===== config.mk =====
export PLATFORM = ihp-sg13g2
export DESIGN_NAME = crypto_wallet_pio_master
export DESIGN_NICKNAME = d
export VERILOG_FILES = /design/src/rtl/crypto_wallet_pio_master.sv
export SDC_FILE = /design/constraint.sdc
export NUM_CORES = 1
export LEC_CHECK = 0
export BUFFER_PORTS_ARGS = -buffer_cell sg13g2_buf_1
export CORE_AREA = 20 20 192 195
export CTS_CLUSTER_SIZE = 7
export DETAILED_ROUTE_END_ITERATION = 7
export DIE_AREA = 0 0 212 215
export MAX_ROUTING_LAYER = Metal4
export PLACE_DENSITY_LB_ADDON = 0.12
export RECOVER_POWER = 50
export SYNTH_ARGS = -nofsm -noshare
export SYNTH_HDL_FRONTEND = slang
export SYNTH_SLANG_ARGS = --single-unit
export TNS_END_PERCENT = 5

===== constraint.sdc =====
create_clock -name clk -period 1.3 [get_ports clk]
set_input_delay 0.195 -clock clk [delete_from_list [all_inputs] [get_ports clk]]
set_output_delay 0.195 -clock clk [all_outputs]
set_load 0.01 [all_outputs]

===== src/rtl/crypto_wallet_pio_master.sv =====
// rtl/crypto_wallet_pio_master.sv - command-driven Avalon-MM master for a PIO slave s1 port
// Runs WRITE, READ, RMW and POLL commands as single slave bus cycles (read latency 1).
module crypto_wallet_pio_master #(
   parameter int POLL_TIMEOUT = 1024,
   parameter int POLL_GAP     = 4
) (
   input  logic        clk,
   input  logic        reset_n,
   input  logic        cmd_valid,
   output logic        cmd_ready,
   input  logic [1:0]  cmd_op,
   input  logic [1:0]  cmd_addr,
   input  logic [31:0] cmd_data,
   input  logic [31:0] cmd_mask,
   output logic        rsp_valid,
   output logic [31:0] rsp_data,
   output logic        rsp_timeout,
   output logic [1:0]  avm_address,
   output logic        avm_chipselect,
   output logic        avm_write_n,
   output logic [31:0] avm_writedata,
   input  logic [31:0] avm_readdata
);

   localparam int AW = $clog2(POLL_TIMEOUT + 1);
   localparam int GW = (POLL_GAP > 1) ? $clog2(POLL_GAP) : 1;

   localparam logic [1:0] OP_WRITE = 2'd0;
   localparam logic [1:0] OP_READ  = 2'd1;
   localparam logic [1:0] OP_POLL  = 2'd2;
   localparam logic [1:0] OP_RMW   = 2'd3;

   typedef enum logic [2:0] {
      S_IDLE, S_WR, S_RD_ADDR, S_RD_CAP, S_RMW_WR, S_POLL_WAIT, S_RESP
   } state_t;

   state_t          state, state_nxt;
   logic [1:0]      op_q;
   logic [31:0]     data_q, mask_q;
   logic [AW-1:0]   attempts;
   logic [GW-1:0]   gap_cnt;
   logic [31:0]     merged;
   logic            poll_match, poll_last;

   assign merged     = (avm_readdata & ~mask_q) | (data_q & mask_q);
   assign poll_match = ((avm_readdata ^ data_q) & mask_q) == 32'd0;
   assign poll_last  = (attempts == AW'(POLL_TIMEOUT - 1));

   always_ff @(posedge clk) begin
      if (!reset_n) state <= S_IDLE;
      else          state <= state_nxt;
   end

   always_comb begin
      state_nxt      = state;
      cmd_ready      = 1'b0;
      avm_chipselect = 1'b0;
      avm_write_n    = 1'b1;
      rsp_valid      = 1'b0;
      case (state)
         S_IDLE: begin
            cmd_ready = 1'b1;
            if (cmd_valid) state_nxt = (cmd_op == OP_WRITE) ? S_WR : S_RD_ADDR;
         end
         S_WR: begin
            avm_chipselect = 1'b1;
            avm_write_n    = 1'b0;
            state_nxt      = S_RESP;
         end
         S_RD_ADDR: begin
            avm_chipselect = 1'b1;
            state_nxt      = S_RD_CAP;
         end
         S_RD_CAP: begin
            if (op_q == OP_RMW)
               state_nxt = S_RMW_WR;
            else if (op_q == OP_POLL && !poll_match && !poll_last)
               state_nxt = (POLL_GAP == 0) ? S_RD_ADDR : S_POLL_WAIT;
            else
               state_nxt = S_RESP;
         end
         S_RMW_WR: begin
            avm_chipselect = 1'b1;
            avm_write_n    = 1'b0;
            state_nxt      = S_RESP;
         end
         S_POLL_WAIT: begin
            if (gap_cnt == '0) state_nxt = S_RD_ADDR;
         end
         S_RESP: begin
            rsp_valid = 1'b1;
            state_nxt = S_IDLE;
         end
         default: state_nxt = S_IDLE;
      endcase
      // Suppress the strobe while reset is held so an aborted op never lands a write.
      if (!reset_n) begin
         avm_chipselect = 1'b0;
         avm_write_n    = 1'b1;
      end
   end

   always_ff @(posedge clk) begin
      if (!reset_n) begin
         op_q          <= OP_WRITE;
         data_q        <= '0;
         mask_q        <= '0;
         attempts      <= '0;
         gap_cnt       <= '0;
         avm_address   <= '0;
         avm_writedata <= '0;
         rsp_data      <= '0;
         rsp_timeout   <= 1'b0;
      end else begin
         case (state)
            S_IDLE: begin
               if (cmd_valid) begin
                  op_q        <= cmd_op;
                  data_q      <= cmd_data;
                  mask_q      <= cmd_mask;
                  avm_address <= cmd_addr;
                  attempts    <= '0;
                  rsp_timeout <= 1'b0;
                  if (cmd_op == OP_WRITE) begin
                     avm_writedata <= cmd_data;
                     rsp_data      <= cmd_data;
                  end
               end
            end
            S_RD_CAP: begin
               if (op_q == OP_RMW) begin
                  avm_writedata <= merged;
                  rsp_data      <= merged;
               end else begin
                  rsp_data <= avm_readdata;
               end
               if (op_q == OP_POLL && !poll_match) begin
                  attempts <= attempts + AW'(1);
                  gap_cnt  <= GW'(POLL_GAP - 1);
                  if (poll_last) rsp_timeout <= 1'b1;
               end
            end
            S_POLL_WAIT: gap_cnt <= gap_cnt - GW'(1);
            default: ;
         endcase
      end
   end

endmodule


==> results of run 1 <==
[cell type report]
class | instances | share of cell area
flip-flops and latches | 149 | 0.353
multi-input cells | 691 | 0.325
repair buffers | 422 | 0.183
clock buffers | 49 | 0.0727
tie cells | 149 | 0.0523
inverters | 39 | 0.0104
clock inverters | 11 | 0.00290
[cell usage after synthesis, drive strengths merged]
| master | count |
|---|---|
| or4 | 1 |
| inv | 39 |
| nor2b | 5 |
| and3 | 3 |
| or3 | 2 |
| o21ai | 74 |
| buf | 76 |
| nand4 | 6 |
| nand3 | 73 |
| a21o | 1 |
| nand2 | 75 |
| nor3 | 36 |
| dfrbpq | 149 |
| a22oi | 16 |
| nor2 | 50 |
| and4 | 4 |
| or2 | 35 |
| mux2 | 10 |
| nand3b | 3 |
| and2 | 44 |
| nor4 | 35 |
| nand2b | 38 |
| xor2 | 33 |
| a21oi | 147 |
| tiehi | 1 |
[logic make-up after synthesis]
group / Yosys count / share of synthesized area
XOR/XNOR: 33 / 0.0325
flip-flops: 149 / 0.495
AO/OA/AOI/OAI: 238 / 0.149
multiplexers: 10 / 0.0124
AND/OR/NAND/NOR: 410 / 0.247
other: 1 / 0.000492
buffers and inverters: 115 / 0.0637
[power groups by stage]
stage               Clock, uW  Sequential, uW  Combinational, uW
finish                   5330            7010               2490
floorplan                   0            7100               1230
global placement            0            7050               2220
detailed placement          0            7060               2260
global route             5600            7050               2750
CTS                      5370            7010               2430
[metrics by stage]
stage               power [uW]  std cells  worst slack [ns]  utilization  TNS (ns)
finish                   14800       1510            -0.224        0.708     -2.95
CTS                      14800       1508            -0.201        0.699     -2.66
global placement          9270       1426            -0.274        0.630     -5.91
floorplan                 8330       1104            0.0626            -         0
global route             15400       1510            -0.319        0.708     -9.26
detailed placement        9320       1426            -0.281        0.630     -7.47
[metal layers]
metal	global-route usage	share of wire	vias to the layer above
Metal1	-	-	4363
Metal2	0.273	0.52	3717
Metal3	0.171	0.44	195
Metal4	0.00188	0.032	0
Metal5	-	0	-
[what timing repair did]
action	in CTS	in global routing
hold endpoints to repair	19	1
pin swaps	5	26
setup buffers	3	1
hold buffers	19	1
gates resized for setup	19	32
setup endpoints to repair	41	88
[critical path: stages (launching register included)]
cell and delay [ns]:
dfrbpq_1 0.18, xor2_1 0.12, a22oi_1 0.12, buf_2 0.11
nand4_1 0.18, buf_2 0.13, buf_2 0.07, nor4_2 0.14
buf_2 0.16, nor4_1 0.06, or3_1 0.14
[final timing paths]
check,startpoint,end,slack (ns),depth (start not counted)
max reg2reg,data_q[15],attempts[1],-0.22,10
min reg2reg,avm_writedata[25],avm_writedata[25],0.28,2
min,cmd_mask[7],mask_q[7],0.02,3
max,data_q[15],attempts[1],-0.22,10
[registers in the layout, summed over array words and instances (netlist names)]
register / flops
avm_writedata: 32
data_q: 32
mask_q: 32
rsp_data: 32
attempts: 11
state: 3
avm_address: 2
gap_cnt: 2
op_q: 2
rsp_timeout: 1
==> flow_summary.json, run 1 <==
{
  "drive_above_1_share": 0.0967,
  "synth_top_area_share": 0.495,
  "antenna_found_initial": 0,
  "ys_ff_latch": 149,
  "seqCellArea_um2": 7300,
  "power.share.switching": 0.214,
  "synth_cells": 956,
  "syn_to_final_growth_pct": 40.2,
  "critPathCaptureType": "register",
  "tap-cell-count": 0,
  "tightest_slew_ns": 0.296,
  "syn-cell-area_um2": 14700,
  "h-tree-depth": 5,
  "clk_latency_ns": 0.37,
  "worstSetupPathType": "reg2reg",
  "dr.first_iter.drc_count": 360,
  "layout_setup_ws_ns": -0.224,
  "yosys-top-cells-area": "dfrbpq_1 49%, a21oi_1 9.0%, o21ai_1 4.6%, nand3_1 4.5%, nand2_1 3.7%",
  "multi_input_area_um2": 6730,
  "fin_crit_ns": 1.52,
  "violations": "max-fanout violations, negative setup slack",
  "grt_max_degree": 17,
  "final_antenna_net_count": 0,
  "yosysTopAreaCell": "dfrbpq_1",
  "p_clk_frac": 0.359,
  "die_y_um": 215,
  "routedLengthmetal2_mm": 19.4,
  "finalSetupViolations": 22,
  "cts_buffers": 49,
  "finalWirelength_mm": 37.1,
  "dp_hpwl_mm": 29.2,
  "grt_pass1_wl_mm": 56.6,
  "hold_class": "in2reg",
  "pwr_density_cell_nw_per_um2": 717,
  "fin_area_um2": 20700,
  "cts_sinks": 149,
  "cts_tree": "done",
  "worst_hold_slack_ns": 0.0175,
  "path_max_fanout": 6,
  "vias_per_cell": 5.48,
  "initial_utilization": 0.505,
  "period_share": 1.17,
  "grt_use_total": 0.151,
  "max-slew-margin-rel": 0.882,
  "wire_per_inst_um": 24.5,
  "pwr-share-comb": 0.168,
  "dpl_cell_area_um2": 18400,
  "die_w_um": 212,
  "p_sw_uw": 3180,
  "rsz0062_at_grt": "yes",
  "hold_viol": 0,
  "p_leak_uw": 0.661,
  "dr_wl_metal3_mm": 16.4,
  "cp.required_ns": 1.55,
  "io_pins": 174,
  "antenna_cells": 0,
  "drcViolationCount": 0,
  "routabilityCongestion": 0.677,
  "drt_pre_antenna_iters": 5,
  "final_nets": 1604,
  "numPortBuffers": 173,
  "worst-endpoint-arrival_ns": 1.78,
  "ir_drop_mv": 16.8,
  "row_count": 45,
  "grt_pass1_vias": 8375,
  "seq_power_share": 0.473,
  "clk_pin_slew_worst_paths_ns": 0.03,
  "start_kind": "register",
  "ys_warn_count": 1,
  "p_int_uw": 11700,
  "wl_metal4_mm": 1.20,
  "drv_slew": 0,
  "cts.path.max_buffers": 3,
  "layout_commonest_cell": "buf_1",
  "vias": 8275,
  "fillerInstances": 1423,
  "synth_cell_types": 34,
  "die-area_um2": 45600,
  "outcome": "finished, violations left",
  "synth_area_per_cell_um2": 15.4,
  "synth-seq-area-share": 0.495,
  "core_um2": 29200,
  "overflow": 0,
  "clock.fmax_mhz": 656,
  "most-common-layout-cells": "340 x buf_1, 149 x tiehi, 147 x dfrbpq_1",
  "drv_fanout": 1,
  "cts_root_buffer": "buf_8",
  "drv_cap": 0,
  "clock_skew_ns": 0.00388
}
(Power assumes the default switching activity.)
==> run 2: changes to the inputs <==
--- a/config.mk
+++ b/config.mk
@@ -12,7 +12,7 @@
 export DIE_AREA = 0 0 212 215
 export MAX_ROUTING_LAYER = Metal4
 export PLACE_DENSITY_LB_ADDON = 0.12
-export RECOVER_POWER = 50
+export RECOVER_POWER = 100
 export SYNTH_ARGS = -nofsm -noshare
 export SYNTH_HDL_FRONTEND = slang
 export SYNTH_SLANG_ARGS = --single-unit
==> run 2 against run 1 <==
Compared with the run above:
- the run still ends with max-fanout violations, negative setup slack unresolved
- clock power hardly changed
- sequential cell count unchanged
- register-to-register slack about the same
- via count is 0.45% lower
- global-route usage is the same
- cell area shrank 0.24%
- non-clock buffer count did not move
- sequential power about the same
- fmax up 0.34%
- clock-buffer cell count did not move
- largest cell class unchanged
- highest routed layer unchanged
==> flow_summary.json, run 2 (synthesis gave the netlist of run 1 again) <==
{
  "start_kind": "register",
  "cts_root_buffer": "buf_8",
  "antenna_cells": 0,
  "core_um2": 29200,
  "drv_fanout": 1,
  "initial_utilization": 0.505,
  "routabilityCongestion": 0.677,
  "rsz0062_at_grt": "yes",
  "outcome": "finished, violations left",
  "violations": "max-fanout violations, negative setup slack",
  "vias": 8238,
  "h-tree-depth": 5,
  "p_leak_uw": 0.661,
  "grt_use_total": 0.151,
  "tightest_slew_ns": 0.295,
  "grt_pass1_wl_mm": 56.6,
  "clk_latency_ns": 0.37,
  "dp_hpwl_mm": 29.2,
  "layout_commonest_cell": "buf_1",
  "finalSetupViolations": 25,
  "wire_per_inst_um": 24.5,
  "crit_slowest_cell": "dfrbpq_1",
  "drcViolationCount": 0,
  "path_max_fanout": 6,
  "grt_pass1_vias": 8375,
  "antenna_found_initial": 0,
  "tap-cell-count": 0,
  "multi_input_area_um2": 6720,
  "die_y_um": 215,
  "finalWirelength_mm": 37.0,
  "path_buf_inv": 4,
  "overflow": 0,
  "critPathCaptureType": "register",
  "dr_wl_metal3_mm": 16.4,
  "worst-endpoint-arrival_ns": 1.77,
  "numPortBuffers": 173,
  "max_stage_delay_ns": 0.18,
  "syn_to_final_growth_pct": 39.9,
  "power.total_uw": 14800,
  "pwr_density_cell_nw_per_um2": 718,
  "fin_crit_ns": 1.52,
  "die-area_um2": 45600,
  "clock.fmax_mhz": 658,
  "fillerInstances": 1432,
  "clock_skew_ns": 0.00443,
  "cts_buffers": 49,
  "final_antenna_net_count": 0,
  "cts.path.max_buffers": 3,
  "layout_setup_ws_ns": -0.219,
  "hold_class": "in2reg",
  "cts_tree": "done",
  "drive_above_1_share": 0.0947,
  "vias_per_cell": 5.46,
  "cp_top_family": "simple AND/OR/NAND/NOR gates",
  "row_count": 45,
  "cp.required_ns": 1.55,
  "drv_slew": 0,
  "io_pins": 174,
  "wl_metal4_mm": 1.12,
  "most-common-layout-cells": "341 x buf_1, 149 x tiehi, 147 x dfrbpq_1",
  "drv_cap": 0,
  "ir_drop_mv": 11.2,
  "clk_pin_slew_worst_paths_ns": 0.03,
  "cts_sinks": 149,
  "grt_max_degree": 17,
  "preCtsSetupSlack_ns": -0.281,
  "final_nets": 1604,
  "drt_pre_antenna_iters": 5,
  "die_w_um": 212,
  "crit_top_cell": "buf_2",
  "dr.first_iter.drc_count": 338,
  "crit_chain": "xor2_1 -> a22oi_1 -> buf_2 -> nand4_1 -> buf_2 -> buf_2 -> nor4_2 -> buf_2 -> nor4_1 -> or3_1",
  "worstSetupPathType": "reg2reg",
  "seqCellArea_um2": 7300,
  "max-slew-margin-rel": 0.882,
  "period_share": 1.17,
  "routedLengthmetal2_mm": 19.5,
  "hold_viol": 0
}
-- run 2: final timing paths --
path                           from                end  slack (ns)  cells after the start
setup reg to reg         data_q[15]        attempts[1]       -0.22                     10
hold / removal          cmd_mask[4]          mask_q[4]        0.01                      3
setup / recovery         data_q[15]        attempts[1]       -0.22                     10
hold reg to reg   avm_writedata[25]  avm_writedata[25]        0.28                      2
-- run 2: per-stage QoR --
stage          TNS (ns)  cell area (um2)  hold slack (ns)  cells  utilization
2_1_floorplan         0            15800            0.285   1104            -
3_3_place_gp      -5.91            18400            0.274   1426        0.630
3_5_place_dp      -7.47            18400            0.279   1426        0.630
4_1_cts           -2.66            20400         0.000284   1508        0.699
5_1_grt           -9.82            20600         0.000835   1510        0.706
6_report          -2.95            20600           0.0127   1510        0.706
-- run 2: repair_timing --
item	CTS	global route
setup endpoints to repair	41	88
setup buffers	3	1
pin swaps	5	26
hold buffers	19	1
gates resized for setup	19	32
hold endpoints to repair	19	1
-- run 2: cell type report --
type | count | share of cell area
tie | 149 | 0.0524
sequential | 149 | 0.354
clock inverter | 11 | 0.00290
timing repair buffer | 422 | 0.182
inverter | 39 | 0.0104
clock buffer | 49 | 0.0729
multi-input combinational | 691 | 0.326
-- run 2: worst register-to-register path, delay by kind of cell, from the launching register on --
family | cells | stage delay [ns]
xor+xnor | 1 | 0.12
simple gates | 4 | 0.51
flops | 1 | 0.18
compound gates | 1 | 0.12
buf+inv | 4 | 0.47
-- run 2: metal layers --
layer   vias up  GRT usage  part of all wire
Metal2     3699      0.273              0.53
Metal4        0    0.00188             0.030
Metal5        -          -                 0
Metal1     4360          -                 -
Metal3      179      0.171              0.44
-- run 2: power by group --
group	switching, uW	internal (uW)	total [uW]
Clock	1660	3670	5340
Combinational	1340	1110	2460
Sequential	168	6850	7010
==> run 3: changes to the inputs <==
--- a/config.mk
+++ b/config.mk
@@ -6,12 +6,12 @@
 export NUM_CORES = 1
 export LEC_CHECK = 0
 export BUFFER_PORTS_ARGS = -buffer_cell sg13g2_buf_1
-export CORE_AREA = 20 20 192 195
+export CORE_AREA = 20 20 193 196
 export CTS_CLUSTER_SIZE = 7
 export DETAILED_ROUTE_END_ITERATION = 7
-export DIE_AREA = 0 0 212 215
+export DIE_AREA = 0 0 213 216
 export MAX_ROUTING_LAYER = Metal4
-export PLACE_DENSITY_LB_ADDON = 0.12
+export PLACE_DENSITY = 0.81
 export RECOVER_POWER = 100
 export SYNTH_ARGS = -nofsm -noshare
 export SYNTH_HDL_FRONTEND = slang
==> run 3 against run 2 <==
Compared with the run above:
- the run still ends with max-fanout violations, negative setup slack unresolved
- sequential share of layout area hardly changed
- register-to-register slack better by 0.06 ns
- worst setup slack better by 0.062 ns
- sequential cell count stayed put
- die area is 0.94% higher
- critical path depth is 2 lower
- combinational power hardly changed
- global-route usage is 0.29 points higher
- critical path type unchanged
- critical endpoint is now attempts[4]
==> flow_summary.json, run 3 (synthesis gave the netlist of run 1 again) <==
{
  "die-area_um2": 46000,
  "wire_per_inst_um": 26.0,
  "antenna_cells": 0,
  "dr_wl_metal3_mm": 16.5,
  "crit_chain": "xor2_1 -> a22oi_1 -> nand4_1 -> buf_4 -> or4_2 -> buf_8 -> and4_1 -> mux2_1",
  "hold_viol": 0,
  "path_buf_inv": 2,
  "cts_buffers": 49,
  "max-slew-margin-rel": 0.887,
  "period_share": 1.12,
  "cts_root_buffer": "buf_8",
  "wl_metal4_mm": 2.62,
  "drt_pre_antenna_iters": 4,
  "drv_slew": 0,
  "crit_slowest_cell": "or4_2",
  "cp_top_family": "simple AND/OR/NAND/NOR gates",
  "worst-endpoint-arrival_ns": 1.71,
  "holdPathStages": 3,
  "violations": "max-fanout violations, negative setup slack",
  "hold_class": "in2reg",
  "fin_crit_ns": 1.46,
  "final_nets": 1611,
  "min_delay_worst_endpoint": "mask_q[5]",
  "clock.fmax_mhz": 687,
  "grt_pass1_wl_mm": 59.2,
  "dp_hpwl_mm": 30.5,
  "worstReg2RegStart": "data_q[24]",
  "worstSetupPathType": "reg2reg",
  "clk_pin_slew_worst_paths_ns": 0.03,
  "cp.required_ns": 1.55,
  "ff2ff_setup_slack_ns": -0.16,
  "min_from": "cmd_mask[5]",
  "grt_max_degree": 17,
  "layout_setup_ws_ns": -0.157,
  "worst_hold_slack_ns": 0.0146,
  "rsz0062_at_grt": "yes",
  "pwr_density_cell_nw_per_um2": 717,
  "p_leak_uw": 0.689,
  "fin_area_um2": 20600,
  "syn_to_final_growth_pct": 39.9,
  "critPathCaptureType": "register",
  "h-tree-depth": 5,
  "tns_ns": -1.99,
  "tap-cell-count": 0,
  "r2r_end": "attempts[4]",
  "core_um2": 29400,
  "dr.first_iter.drc_count": 567,
  "path_max_fanout": 7,
  "most-common-layout-cells": "338 x buf_1, 149 x tiehi, 143 x dfrbpq_1",
  "die_w_um": 213,
  "finalSetupViolations": 43,
  "io_pins": 174,
  "row_count": 45,
  "cts_tree": "done",
  "routedLengthmetal2_mm": 20.3,
  "clock_skew_ns": 0.0102,
  "routabilityCongestion": 0.636,
  "finalWirelength_mm": 39.5,
  "die_y_um": 216,
  "max_stage_delay_ns": 0.27,
  "grt_use_total": 0.154,
  "drcViolationCount": 0,
  "power.total_uw": 14800,
  "vias_per_cell": 5.73,
  "initial_utilization": 0.502,
  "drv_cap": 0,
  "layout_commonest_cell": "buf_1",
  "grt_pass1_vias": 8635,
  "ir_drop_mv": 7.98,
  "reg2reg_depth": 8,
  "antenna_found_initial": 0,
  "tightest_slew_ns": 0.284,
  "dpl_cell_area_um2": 18400,
  "cts.path.max_buffers": 3,
  "drv_fanout": 1,
  "final_antenna_net_count": 0,
  "start_kind": "register",
  "drive_above_1_share": 0.106,
  "cts_sinks": 149,
  "numPortBuffers": 173,
  "overflow": 0,
  "vias": 8690,
  "clk_latency_ns": 0.38,
  "outcome": "finished, violations left"
}
## run 3: changes by cell type in the layout (fill, tap and decap cells not counted), moves of 2 or more
cell and change:
dfrbpq_2 +4, dlygate4sd3_1 -2, and2_2 +2, buf_4 +8, nor4_1 +2, buf_2 +9
a21oi_1 -4, a21oi_2 +4, and2_1 -2, buf_1 -3, dfrbpq_1 -4, buf_8 -4
nor4_2 -2
## run 3: final cells by class
cell class                 count  area, um2
fill                        1359       8760
sequential                   149       7310
multi-input combinational    691       6720
timing repair buffer         429       3750
clock buffer                  49       1500
tie                          149       1080
inverter                      39        214
clock inverter                11       59.9
## run 3: metal layers
| layer | global-route usage | up-vias | part of all wire |
|---|---|---|---|
| Metal1 | - | 4383 | - |
| Metal2 | 0.282 | 3964 | 0.51 |
| Metal3 | 0.168 | 343 | 0.42 |
| Metal4 | 0.00804 | 0 | 0.066 |
| Metal5 | - | - | 0 |
## run 3: worst min-delay path, stage by stage
cell and delay (ns):
buf_1 0.05, nand3_1 0.04, a21oi_1 0.06
## run 3: power by group
| part | total, uW | switching, uW | internal (uW) |
|---|---|---|---|
| Clock | 5310 | 1640 | 3670 |
| Sequential | 7040 | 188 | 6850 |
| Combinational | 2450 | 1380 | 1080 |
## run 3: timing repair
item                                    in CTS  in global routing
pin swaps                                   13                 34
endpoints found under the setup margin      21                 94
hold buffers                                18                  0
setup buffers                                5                  1
resized for setup                           22                 43
hold endpoints to repair                    18                  0
## run 3: worst max path at each step
stage,start,to,slack (ns),depth (start not counted)
after global routing,data_q[24],attempts[4],-0.20,8
after global placement,avm_readdata[27],attempts[3],-0.29,8
after detailed placement,avm_readdata[27],attempts[3],-0.26,8
after floorplan,attempts[0],attempts[10],0.06,8
after CTS,data_q[27],attempts[4],-0.11,8
final,data_q[24],attempts[4],-0.16,8
## run 3: metrics by stage
step	utilization	cells	setup WS, ns
finish	0.702	1517	-0.157
global route	0.702	1517	-0.203
CTS	0.694	1516	-0.112
detailed placement	0.626	1433	-0.258
global placement	0.626	1432	-0.286
floorplan	-	1104	0.0626
